[src/rtl/cpu_pkg.sv]
// rtl/cpu_pkg.sv - shared opcodes, instruction field layout and fetch-state encoding
package cpu_pkg;

    localparam int INSTR_W_DEFAULT = 16;
    localparam int OPCODE_W        = 4;

    localparam logic [OPCODE_W-1:0] OP_NOP   = 4'b0000;
    localparam logic [OPCODE_W-1:0] OP_ADD   = 4'b0001;
    localparam logic [OPCODE_W-1:0] OP_SUB   = 4'b0010;
    localparam logic [OPCODE_W-1:0] OP_MUL   = 4'b0011;
    localparam logic [OPCODE_W-1:0] OP_ADDI  = 4'b0101;
    localparam logic [OPCODE_W-1:0] OP_LOAD  = 4'b0110;
    localparam logic [OPCODE_W-1:0] OP_STORE = 4'b0111;
    localparam logic [OPCODE_W-1:0] OP_HALT  = 4'b1111;

    typedef enum logic [1:0] {
        ST_IDLE   = 2'd0,
        ST_FETCH  = 2'd1,
        ST_HOLD   = 2'd2,
        ST_HALTED = 2'd3
    } fetch_state_t;

endpackage

[src/rtl/instr_fetch_unit.sv]
// rtl/instr_fetch_unit.sv - PC, single-outstanding instruction fetch and decode handshake
module instr_fetch_unit
    import cpu_pkg::*;
#(
    parameter int INSTR_W  = INSTR_W_DEFAULT,
    parameter int PC_W     = 8,
    parameter int PC_RESET = 0,
    parameter int CNT_W    = 16
) (
    input  logic               clk,
    input  logic               reset,
    input  logic               run,
    output logic               imem_req,
    output logic [PC_W-1:0]    imem_addr,
    input  logic               imem_valid,
    input  logic [INSTR_W-1:0] imem_rdata,
    output logic               dec_valid,
    input  logic               dec_ready,
    output logic [INSTR_W-1:0] instr,
    output logic [3:0]         opcode,
    input  logic               halt,
    output logic [PC_W-1:0]    pc,
    output logic               halted,
    output logic [CNT_W-1:0]   retired
);

    fetch_state_t state;
    fetch_state_t state_next;
    logic         accept;
    logic         load_instr;

    // halt arrives combinationally from the control unit, so it only counts
    // together with a real accept
    assign accept     = dec_valid && dec_ready;
    assign load_instr = (state == ST_FETCH) && imem_valid;

    assign imem_addr = pc;
    assign opcode    = instr[INSTR_W-1 -: OPCODE_W];

    // next-state decode of the fetch sequence
    always_comb begin
        state_next = state;
        case (state)
            ST_IDLE: begin
                if (run) begin
                    state_next = ST_FETCH;
                end
            end
            ST_FETCH: begin
                if (imem_valid) begin
                    state_next = ST_HOLD;
                end
            end
            ST_HOLD: begin
                if (dec_ready) begin
                    state_next = halt ? ST_HALTED : ST_FETCH;
                end
            end
            ST_HALTED: begin
                state_next = ST_HALTED;
            end
            default: begin
                state_next = ST_IDLE;
            end
        endcase
    end

    // state register plus handshake outputs registered from the next state
    always_ff @(posedge clk) begin
        if (reset) begin
            state     <= ST_IDLE;
            imem_req  <= 1'b0;
            dec_valid <= 1'b0;
            halted    <= 1'b0;
        end else begin
            state     <= state_next;
            imem_req  <= (state_next == ST_FETCH);
            dec_valid <= (state_next == ST_HOLD);
            halted    <= (state_next == ST_HALTED);
        end
    end

    // instruction capture, PC advance and saturating retire counter
    always_ff @(posedge clk) begin
        if (reset) begin
            instr   <= '0;
            pc      <= PC_W'(PC_RESET);
            retired <= '0;
        end else begin
            if (load_instr) begin
                instr <= imem_rdata;
            end
            if (accept && !halt) begin
                pc <= pc + PC_W'(1);
                if (retired != {CNT_W{1'b1}}) begin
                    retired <= retired + CNT_W'(1);
                end
            end
        end
    end

endmodule
[config.mk]
export PLATFORM = ihp-sg13g2
export DESIGN_NAME = instr_fetch_unit
export DESIGN_NICKNAME = d
export VERILOG_FILES = /design/src/rtl/cpu_pkg.sv /design/src/rtl/instr_fetch_unit.sv
export SDC_FILE = /design/constraint.sdc
export NUM_CORES = 1
export LEC_CHECK = 0
export ABC_AREA = 1
export BUFFER_PORTS_ARGS = -buffer_cell sg13g2_buf_4
export CAP_MARGIN = 5
export CORE_UTILIZATION = 25
export CTS_CLUSTER_SIZE = 7
export DETAILED_ROUTE_END_ITERATION = 8
export SLEW_MARGIN = 20
export SYNTH_ARGS = -nofsm -noshare
export SYNTH_HDL_FRONTEND = slang
export SYNTH_SLANG_ARGS = --single-unit
[constraint.sdc]
create_clock -name clk -period 1.95 [get_ports clk]
set_input_delay 0.0975 -clock clk [delete_from_list [all_inputs] [get_ports clk]]
set_output_delay 0.0975 -clock clk [all_outputs]
set_load 0.005 [all_outputs]
==> impl_metrics.py, run 1 <==
metrics = {
    "clocking": {
        "clk_pin_slew_worst_paths_ns": 0.05,
        "cts_buffers": 9,
        "cts.sinks": 45,
        "cts-resized-gates": 0,
        "hold_buffers": 1,
        "clk_latency_ns": 0.24,
        "cts_buffer_depth": 2,
        "cts_setup_buffers": 0,
        "cts_tree": "done",
        "ctsHtreeMaxLevel": 3,
        "cts_root_buf": "buf_4",
    },
    "power_and_ir_drop": {
        "cellLeakagePower_nw": 670.7,
        "powerDensity_nw_per_um2": 328.7,
        "p_int_mw": 1.531,
        "clock_power_share_pct": 21.5,
        "power.switching_uw": 293.5,
        "seqPwrFrac_pct": 71.1,
        "p_sw_share_pct": 16.08,
        "power_frac_comb_pct": 7.4,
        "vdd_drop_max_mv": 4.971,
        "power_mw": 1.826,
    },
    "timing": {
        "drv_fanout": 0,
        "max_slew_margin_pct": 84.57,
        "finalCriticalPeriod_ns": 1.544,
        "setup_viol": 0,
        "worst_slew_pin_slew_ns": 0.3869,
        "post-route-period-util_pct": 79.17,
        "finalMaxSlewViolations": 0,
        "rsz0062_at_grt": "false",
        "finClkSkew_ns": 0.008531,
        "fin_tns_setup_ns": 0,
        "fmax_ghz": 0.6477,
        "finalHoldViolations": 0,
    },
    "die": {
        "rows": 33,
        "die_y_microns": 162.5,
        "start_util_pct": 25.63,
        "core_area_sq_um": 15870,
        "die_w_microns": 162.5,
        "num_io_pins": 77,
        "die_area_sq_um": 26420,
        "tapCellCount": 0,
    },
    "place": {
        "gp_congestion": 0.4956,
        "post-dp-hpwl_mm": 6.793,
        "io_buffer_count": 76,
    },
    "setup_path": {
        "setup.worst_path.end_class": "flop",
        "slowest_delay_ns": 0.26,
        "critPathLaunchType": "flop",
        "crit_type": "reg -> reg",
        "crit_path_top_delay_cell": "dfrbpq_1",
        "crit_family": "simple AND/OR/NAND/NOR gates",
        "crit_required_ns": 2.07,
        "cp_cell_sequence": "nand3_1 -> nor3_2 -> nand4_1 -> nor3_1 -> nand4_1 -> buf_1 -> nand3_1 -> nand2_1 -> nor2_1",
        "arrival_ns": 1.67,
        "rrSetupSlack_ns": 0.41,
        "cp_max_fo": 8,
        "worst-path-buf-inv": 1,
    },
    "routing": {
        "ant_nets": 0,
        "drt_iter0_markers": 62,
        "first_pass_iters": 4,
        "drt-metal2-wl_mm": 4.289,
        "post_drt_wl_per_cell_microns": 21.19,
        "routed_wl_mm": 8.307,
        "via_per_inst": 4.875,
        "wl_metal4_microns": 44,
        "dr_wl_metal3_mm": 3.973,
        "drc_errors": 0,
        "vias": 1911,
    },
    "logic_synthesis": {
        "yosysMostFrequentCell": "dfrbpq_1",
        "netlist_top_cells_area": "dfrbpq_1, a21oi_1, nand2_1, inv_1, nand3_1",
        "synth.distinct_cells": 23,
        "synth.largest_area_cell": "dfrbpq_1",
        "netlist_area_sq_um": 4066,
        "synth_seq_cells": 45,
        "ys.flop_type": "dfrbpq_1",
        "syn_avg_cell_area_sq_um": 15.17,
        "ys_seq_area_share_pct": 54.22,
        "synthTopCellsByCount": "dfrbpq_1, inv_1, a21oi_1",
        "yosys_warnings": 1,
        "syn_inst": 268,
        "yosysTopAreaCellShare_pct": 54.22,
    },
    "grt": {
        "antenna_found_initial": 0,
        "track_usage_pct": 4.493,
        "grt_pass1_vias": 2010,
        "grt_max_degree": 9,
        "overflow": 0,
        "grt_pass1_wl_mm": 13.08,
    },
    "layout": {
        "drive_gt1_share_pct": 27.30,
        "final_core_util_pct": 35.00,
        "fin_nets": 413,
        "area_delta_synth_final_pct": 36.59,
        "fillers": 1044,
        "num_antenna_cells": 0,
    },
    "worst_hold_path": {
        "hold_class": "in -> reg",
    },
    "flow_run": {
        "cap_violations": 0,
    },
    "outcome": {
        "status": "complete, no violations",
    },
}
-- power by group through the flow --
stage	Sequential (mW)	Combinational, mW	Clock [mW]
after floorplan	1.31	0.0539	0
after global placement	1.31	0.132	0
after detailed placement	1.32	0.133	0
after CTS	1.30	0.135	0.412
after global routing	1.30	0.152	0.446
final	1.30	0.134	0.393
-- stage by stage --
step | hold WS [ns] | area [sq um] | worst slack (ns) | cells
2_1_floorplan | 0.1562 | 4385 | 0.7628 | 312
3_3_place_gp | 0.2640 | 5391 | 0.5115 | 379
3_5_place_dp | 0.2612 | 5391 | 0.4281 | 379
4_1_cts | 0.04088 | 5554 | 0.4085 | 392
5_1_grt | 0.04142 | 5554 | 0.2237 | 392
6_report | 0.05914 | 5554 | 0.4062 | 392
-- final timing paths --
kind	from	endpoint	depth (start not counted)
hold / removal	imem_rdata[12]	instr[12]	3
setup reg to reg	retired[0]	retired[0]	9
setup / recovery	retired[0]	retired[0]	9
hold reg to reg	instr[7]	instr[7]	2
-- registers in the layout, indices dropped and copies added (netlist names) --
| name | count |
|---|---|
| retired | 16 |
| state | 2 |
| instr | 16 |
| dec_valid | 1 |
| imem_req | 1 |
| halted | 1 |
| imem_addr | 8 |
-- routing by layer --
layer   GRT usage (%)  up-vias  share of wire (%)
Metal3          7.703       11                 48
Metal4              0        0               0.53
Metal2          10.55      816                 52
Metal5              0        -                  0
Metal1              -     1084                  -
-- worst reg2reg max path, stage by stage (launching register included) --
cell and delay (ns):
dfrbpq_1 0.26, nand3_1 0.14, nor3_2 0.15, nand4_1 0.13, nor3_1 0.11, nand4_1 0.26
buf_1 0.21, nand3_1 0.07, nand2_1 0.06, nor2_1 0.05
-- layout by cell type, fill, tap and decap left out, types with 4 or more instances in the layout --
cell type	count
o21ai_1	18
nand3_1	18
inv_1	40
nor3_1	14
nand2_1	28
nand2_2	6
xnor2_1	5
buf_1	14
dfrbpq_1	45
buf_4	85
nor2_2	4
inv_2	7
tiehi	45
a21oi_1	31
nor2_1	18
-- final cells by class --
class                           count  area (sq um)  share of cell area [%]
Clock buffer                        9         130.6                   2.352
Tie cell                           45         326.6                   5.880
Inverter                           44         252.2                   4.541
Sequential cell                    45          2205                   39.69
Multi-Input combinational cell    154          1393                   25.09
Clock inverter                      3         16.33                  0.2940
Timing Repair Buffer               92          1230                   22.15
-- kinds of logic (layout without fill, tap and decap cells) --
kind of cell | Yosys count | in the layout | share of synthesized area [%]
DFF | 45 | 45 | 54.22
xor gates and xnor gates | 5 | 5 | 1.785
buffers and inverters | 68 | 148 | 11.33
other | 1 | 45 | 0.1785
AOI/OAI and AO/OA | 50 | 50 | 11.24
and+or+nand+nor | 99 | 99 | 21.24
(Power assumes the default switching activity.)
==> inputs of run 2 (changes only) <==
--- a/config.mk
+++ b/config.mk
@@ -5,7 +5,7 @@
 export SDC_FILE = /design/constraint.sdc
 export NUM_CORES = 1
 export LEC_CHECK = 0
-export ABC_AREA = 1
+export ABC_AREA = 0
 export BUFFER_PORTS_ARGS = -buffer_cell sg13g2_buf_4
 export CAP_MARGIN = 5
 export CORE_UTILIZATION = 25
==> constraint.sdc (replaced) <==
create_clock -name clk -period 1.55 [get_ports clk]
set_input_delay 0.0775 -clock clk [delete_from_list [all_inputs] [get_ports clk]]
set_output_delay 0.0775 -clock clk [all_outputs]
set_load 0.005 [all_outputs]
==> impl_metrics.py, run 2 <==
metrics = {
    "clocking": {
        "clk_latency_ns": 0.23,
        "cts_tree": "done",
        "cts.sinks": 45,
        "cts_root_buf": "buf_4",
        "cts-resized-gates": 0,
        "cts_buffers": 9,
        "ctsHtreeMaxLevel": 3,
        "clk_pin_slew_worst_paths_ns": 0.05,
        "cts_buffer_depth": 2,
    },
    "timing": {
        "setup_viol": 0,
        "finalMaxSlewViolations": 0,
        "drv_fanout": 0,
        "fmax_ghz": 0.7636,
        "rsz0062_at_grt": "false",
        "worst_slew_pin_slew_ns": 0.3630,
        "post-route-period-util_pct": 84.49,
        "finClkSkew_ns": 0.003327,
        "fin_tns_setup_ns": 0,
        "finalCriticalPeriod_ns": 1.310,
        "max_slew_margin_pct": 85.52,
        "finalHoldViolations": 0,
    },
    "layout": {
        "fillers": 1007,
        "final_common_cell": "buf_4",
        "mostFrequentLayoutCells": "buf_4, dfrbpq_1, tiehi",
        "stdcell_count": 370,
        "final_cell_area_sq_um": 5639,
        "fin_nets": 391,
        "num_antenna_cells": 0,
        "drive_gt1_share_pct": 24.59,
        "area_delta_synth_final_pct": 41.21,
    },
    "power_and_ir_drop": {
        "cellLeakagePower_nw": 660.6,
        "power.switching_uw": 343.8,
        "power_frac_comb_pct": 6.7,
        "clock_power_share_pct": 21.5,
        "power_mw": 2.249,
        "p_int_mw": 1.905,
        "vdd_drop_max_mv": 5.095,
        "powerDensity_nw_per_um2": 398.9,
        "seqPwrFrac_pct": 71.8,
        "p_sw_share_pct": 15.28,
    },
    "setup_path": {
        "cp_cell_sequence": "nand3b_1 -> buf_1 -> nand2_1 -> a21oi_1 -> dlygate4sd3_1",
        "setup.worst_path.end_class": "flop",
        "critPathLaunchType": "flop",
        "crit_type": "reg -> reg",
        "arrival_ns": 1.43,
        "crit_required_ns": 1.67,
        "crit_family": "buffers and inverters",
        "slowest_delay_ns": 0.38,
        "crit_path_top_delay_cell": "dlygate4sd3_1",
        "cp_max_fo": 8,
        "worst-path-buf-inv": 2,
    },
    "grt": {
        "grtUsagemetal3_pct": 7.608,
        "antenna_found_initial": 0,
        "grt_pass1_wl_mm": 13.18,
        "grt.busiest_layer": "Metal2",
        "track_usage_pct": 4.530,
        "metal4_usage_pct": 0,
        "grt_pass1_vias": 1988,
        "grt_max_degree": 9,
        "gr-usage-metal2_pct": 10.87,
        "overflow": 0,
    },
    "die": {
        "rows": 33,
        "die_w_microns": 161.4,
        "start_util_pct": 25.46,
        "die_y_microns": 161.4,
        "tapCellCount": 0,
        "num_io_pins": 77,
        "die_area_sq_um": 26050,
        "core_area_sq_um": 15690,
    },
    "logic_synthesis": {
        "yosys_warnings": 1,
        "synth_seq_cells": 45,
        "netlist_top_cells_area": "dfrbpq_1, nand2_1, a21oi_1, buf_1, and4_1",
        "synth-xor-area-share_pct": 2.908,
        "synth_comb_area_leader": "simple AND/OR/NAND/NOR gates",
        "syn_avg_cell_area_sq_um": 16.64,
        "synth.largest_area_cell": "dfrbpq_1",
        "ys_seq_area_share_pct": 55.20,
        "netlist_area_sq_um": 3993,
        "synth.mux.area_fraction_pct": 1.363,
        "yosys.area_share.simple_pct": 25.49,
        "synth_compound_area_share_pct": 9.496,
        "yosysMostFrequentCell": "dfrbpq_1",
        "ys.flop_type": "dfrbpq_1",
        "syn_inst": 240,
        "synthTopCellsByCount": "dfrbpq_1, nand2_1, a21oi_1",
        "yosysTopAreaCellShare_pct": 55.20,
        "synth.distinct_cells": 27,
    },
    "place": {
        "io_buffer_count": 76,
        "dp.cells": 348,
        "gp_congestion": 0.4875,
        "post-dp-hpwl_mm": 6.770,
        "dpl_cell_area_sq_um": 5329,
    },
    "flow_run": {
        "cap_violations": 0,
    },
    "routing": {
        "ant_nets": 0,
        "drt_iter0_markers": 48,
        "first_pass_iters": 4,
        "routed_wl_mm": 8.542,
        "drc_errors": 0,
        "vias": 1912,
        "via_per_inst": 5.168,
        "post_drt_wl_per_cell_microns": 23.09,
    },
    "outcome": {
        "status": "complete, no violations",
    },
    "worst_hold_path": {
        "hold_class": "in -> reg",
    },
}
[run 2: changes by cell type after synthesis, moves of 6 or more]
cell / delta
inv_1: -27
and2_1: +6
nand2_2: -6
o21ai_1: -8
nand3_1: -14
and4_1: +9
inv_2: -7
nand2_1: +12
[run 2: power by group through the flow]
stage / Combinational, mW / Sequential [mW] / Clock, mW
after global routing: 0.167 / 1.61 / 0.565
after CTS: 0.145 / 1.61 / 0.514
after detailed placement: 0.137 / 1.64 / 0
after global placement: 0.135 / 1.64 / 0
final: 0.151 / 1.61 / 0.484
after floorplan: 0.0561 / 1.63 / 0
[run 2: stage by stage]
stage	hold slack [ns]	worst slack, ns	util, %
after detailed placement	0.2462	0.3099	33.97
after CTS	0.0009606	0.2370	35.43
after global placement	0.2449	0.3271	33.97
final	0.01582	0.2405	35.95
after global routing	0.001318	0.1579	35.95
after floorplan	0.1410	0.4512	-
[run 2: path summary, 6_finish.rpt]
path | depth (start not counted) | startpoint | endpoint | slack [ns]
worst max-delay path | 5 | state[1] | instr[2] | 0.24
worst min-delay path | 3 | imem_rdata[5] | instr[5] | 0.02
worst max register to register | 5 | state[1] | instr[2] | 0.24
worst min register to register | 2 | instr[0] | instr[0] | 0.30
[run 2: cell families (layout without fill, tap and decap cells)]
group,Yosys count,after routing
buf+inv,32,118
flops,45,45
mux,3,3
xor+xnor,8,8
other cells,1,45
compound gates,41,41
simple gates,110,110
[run 2: layout make-up]
cell class	instances	area [sq um]	area share, %
clock buffers	9	130.6	2.317
flip-flops and latches	45	2205	39.09
repair buffers	96	1339	23.75
clock inverters	3	16.33	0.2896
inverters	10	54.43	0.9653
tie cells	45	326.6	5.792
multi-input cells	162	1568	27.80
[run 2: timing repair]
| item | in CTS | in global routing |
|---|---|---|
| setup endpoints to repair | 0 | 0 |
| hold endpoints to repair | 6 | 5 |
| hold buffers | 5 | 5 |
| setup buffers | 0 | 0 |
[run 2: worst register-to-register path, stage by stage (launching register included)]
cell and delay, ns:
dfrbpq_1 0.20, nand3b_1 0.34, buf_1 0.16, nand2_1 0.05, a21oi_1 0.06, dlygate4sd3_1 0.38
[run 2: metal layers]
metal	vias to the layer above	routed length, microns
Metal2	846	4532
Metal5	-	0
Metal3	8	3976
Metal4	0	34
Metal1	1058	-
==> inputs of run 3 (changes only) <==
==> constraint.sdc (replaced) <==
create_clock -name clk -period 1.1 [get_ports clk]
set_input_delay 0.055 -clock clk [delete_from_list [all_inputs] [get_ports clk]]
set_output_delay 0.055 -clock clk [all_outputs]
set_load 0.005 [all_outputs]
==> impl_metrics.py, run 3 (synthesis gave the netlist of run 2 again) <==
metrics = {
    "outcome": {
        "status": "complete, no violations",
    },
    "setup_path": {
        "rrSetupSlack_ns": 0.04,
        "arrival_ns": 1.18,
        "setup.worst_path.end_class": "flop",
        "crit_required_ns": 1.22,
        "cp_max_fo": 5,
        "r2r_cells": 5,
        "r2r-start": "retired[0]",
        "slowest_delay_ns": 0.22,
        "crit_path_top_delay_cell": "and4_2",
        "startpoint": "retired[0]",
        "critPathLaunchType": "flop",
        "cp_cell_sequence": "and4_2 -> nand4_1 -> buf_2 -> nor4_2 -> mux2_1",
        "crit_type": "reg -> reg",
        "r2r_end": "retired[11]",
        "crit_end": "retired[11]",
    },
    "routing": {
        "routed_wl_mm": 8.989,
        "vias": 2021,
        "drt_iter0_markers": 76,
        "first_pass_iters": 4,
        "drc_errors": 0,
        "via_per_inst": 5.065,
        "post_drt_wl_per_cell_microns": 22.53,
        "ant_nets": 0,
    },
    "place": {
        "io_buffer_count": 76,
        "post-dp-hpwl_mm": 7.242,
        "dpl_cell_area_sq_um": 5483,
        "dp.cells": 369,
        "gp_congestion": 0.4881,
    },
    "timing": {
        "post-route-period-util_pct": 96.41,
        "max_slew_margin_pct": 91.04,
        "drv_fanout": 0,
        "setup_viol": 0,
        "fmax_ghz": 0.9429,
        "finalMaxSlewViolations": 0,
        "worst_slew_pin_slew_ns": 0.2248,
        "finClkSkew_ns": 0.005622,
        "rsz0062_at_grt": "false",
        "whs_ns": 0.03571,
        "fin_tns_setup_ns": 0,
        "finalCriticalPeriod_ns": 1.061,
        "finalHoldViolations": 0,
    },
    "layout": {
        "fin_nets": 420,
        "final_core_util_pct": 37.82,
        "num_antenna_cells": 0,
        "area_delta_synth_final_pct": 48.57,
        "mostFrequentLayoutCells": "buf_4, dfrbpq_1, tiehi",
        "final_cell_area_sq_um": 5933,
        "stdcell_count": 399,
        "final_common_cell": "buf_4",
        "drive_gt1_share_pct": 24.06,
    },
    "grt": {
        "antenna_found_initial": 0,
        "track_usage_pct": 4.796,
        "grt_pass1_vias": 2116,
        "grt_max_degree": 9,
        "overflow": 0,
        "grt_pass1_wl_mm": 14.02,
    },
    "clocking": {
        "cts_buffers": 9,
        "cts_tree": "done",
        "clk_pin_slew_worst_paths_ns": 0.05,
        "cts_buffer_depth": 2,
        "cts_root_buf": "buf_4",
        "clk_latency_ns": 0.23,
        "ctsHtreeMaxLevel": 3,
        "cts.sinks": 45,
    },
    "die": {
        "rows": 33,
        "num_io_pins": 77,
        "die_y_microns": 161.4,
        "start_util_pct": 25.46,
        "tapCellCount": 0,
        "die_w_microns": 161.4,
        "core_area_sq_um": 15690,
        "die_area_sq_um": 26050,
    },
    "power_and_ir_drop": {
        "vdd_drop_max_mv": 11.01,
        "cellLeakagePower_nw": 641.8,
        "powerDensity_nw_per_um2": 539.1,
    },
    "flow_run": {
        "cap_violations": 0,
    },
    "worst_hold_path": {
        "hold_class": "in -> reg",
    },
}
## run 3: cell types whose count changed in the layout (fill, tap and decap cells not counted)
| cell | change |
|---|---|
| buf_1 | +21 |
| dlygate4sd3_1 | +6 |
| buf_2 | +2 |
| nor4_1 | -2 |
| nor4_2 | +2 |
| nor2_1 | -1 |
| nor2_2 | +1 |
## run 3: metrics by stage
step | worst slack (ns) | power, mW
after global placement | 0.02020 | 2.499
after global routing | 0.0008993 | 3.328
after floorplan | 0.001196 | 2.380
final | 0.03945 | 3.198
after CTS | 0.001725 | 3.233
after detailed placement | 0.01176 | 2.502
## run 3: repair_timing
action / 4_1_cts / 5_1_grt
setup endpoints to repair: 1 / 5
gates resized for setup: 1 / 3
pin swaps: 0 / 1
hold buffers: 15 / 1
hold endpoints to repair: 17 / 1
setup buffers: 0 / 2
## run 3: layer usage
metal | GRT usage (%) | up-vias | wire [microns]
Metal1 | - | 1118 | -
Metal2 | 11.91 | 882 | 4924
Metal3 | 7.742 | 19 | 3968
Metal4 | 0 | 2 | 89
Metal5 | 0 | - | 7
## run 3: cell type report
type / count / area [sq um]
Fill cell: 1011 / 9754
Clock buffer: 9 / 130.6
Clock inverter: 3 / 16.33
Sequential cell: 45 / 2205
Inverter: 10 / 54.43
Tie cell: 45 / 326.6
Multi-Input combinational cell: 162 / 1593
Timing Repair Buffer: 125 / 1608
## run 3: report_power, final
group	switching (mW)	internal, mW	total [mW]
registers	0.0168	2.26	2.27
clock network	0.381	0.310	0.692
logic	0.100	0.133	0.234
## run 3: worst max-delay path: cells and delay by family (launching register included)
| family | cells | cell delay, ns |
|---|---|---|
| and+or+nand+nor | 3 | 0.44 |
| buffers and inverters | 1 | 0.14 |
| DFF | 1 | 0.19 |
| muxes | 1 | 0.18 |
## run 3: worst min-delay path by stage
stage / startpoint / to / slack (ns) / depth (start not counted)
after floorplan: reset / state[0] / 0.12 / 1
after global placement: reset / retired[6] / 0.23 / 2
after detailed placement: imem_rdata[1] / instr[1] / 0.23 / 3
after CTS: imem_rdata[7] / instr[7] / 0.002 / 3
after global routing: imem_rdata[11] / instr[11] / 0.02 / 3
final: imem_rdata[11] / instr[11] / 0.04 / 3
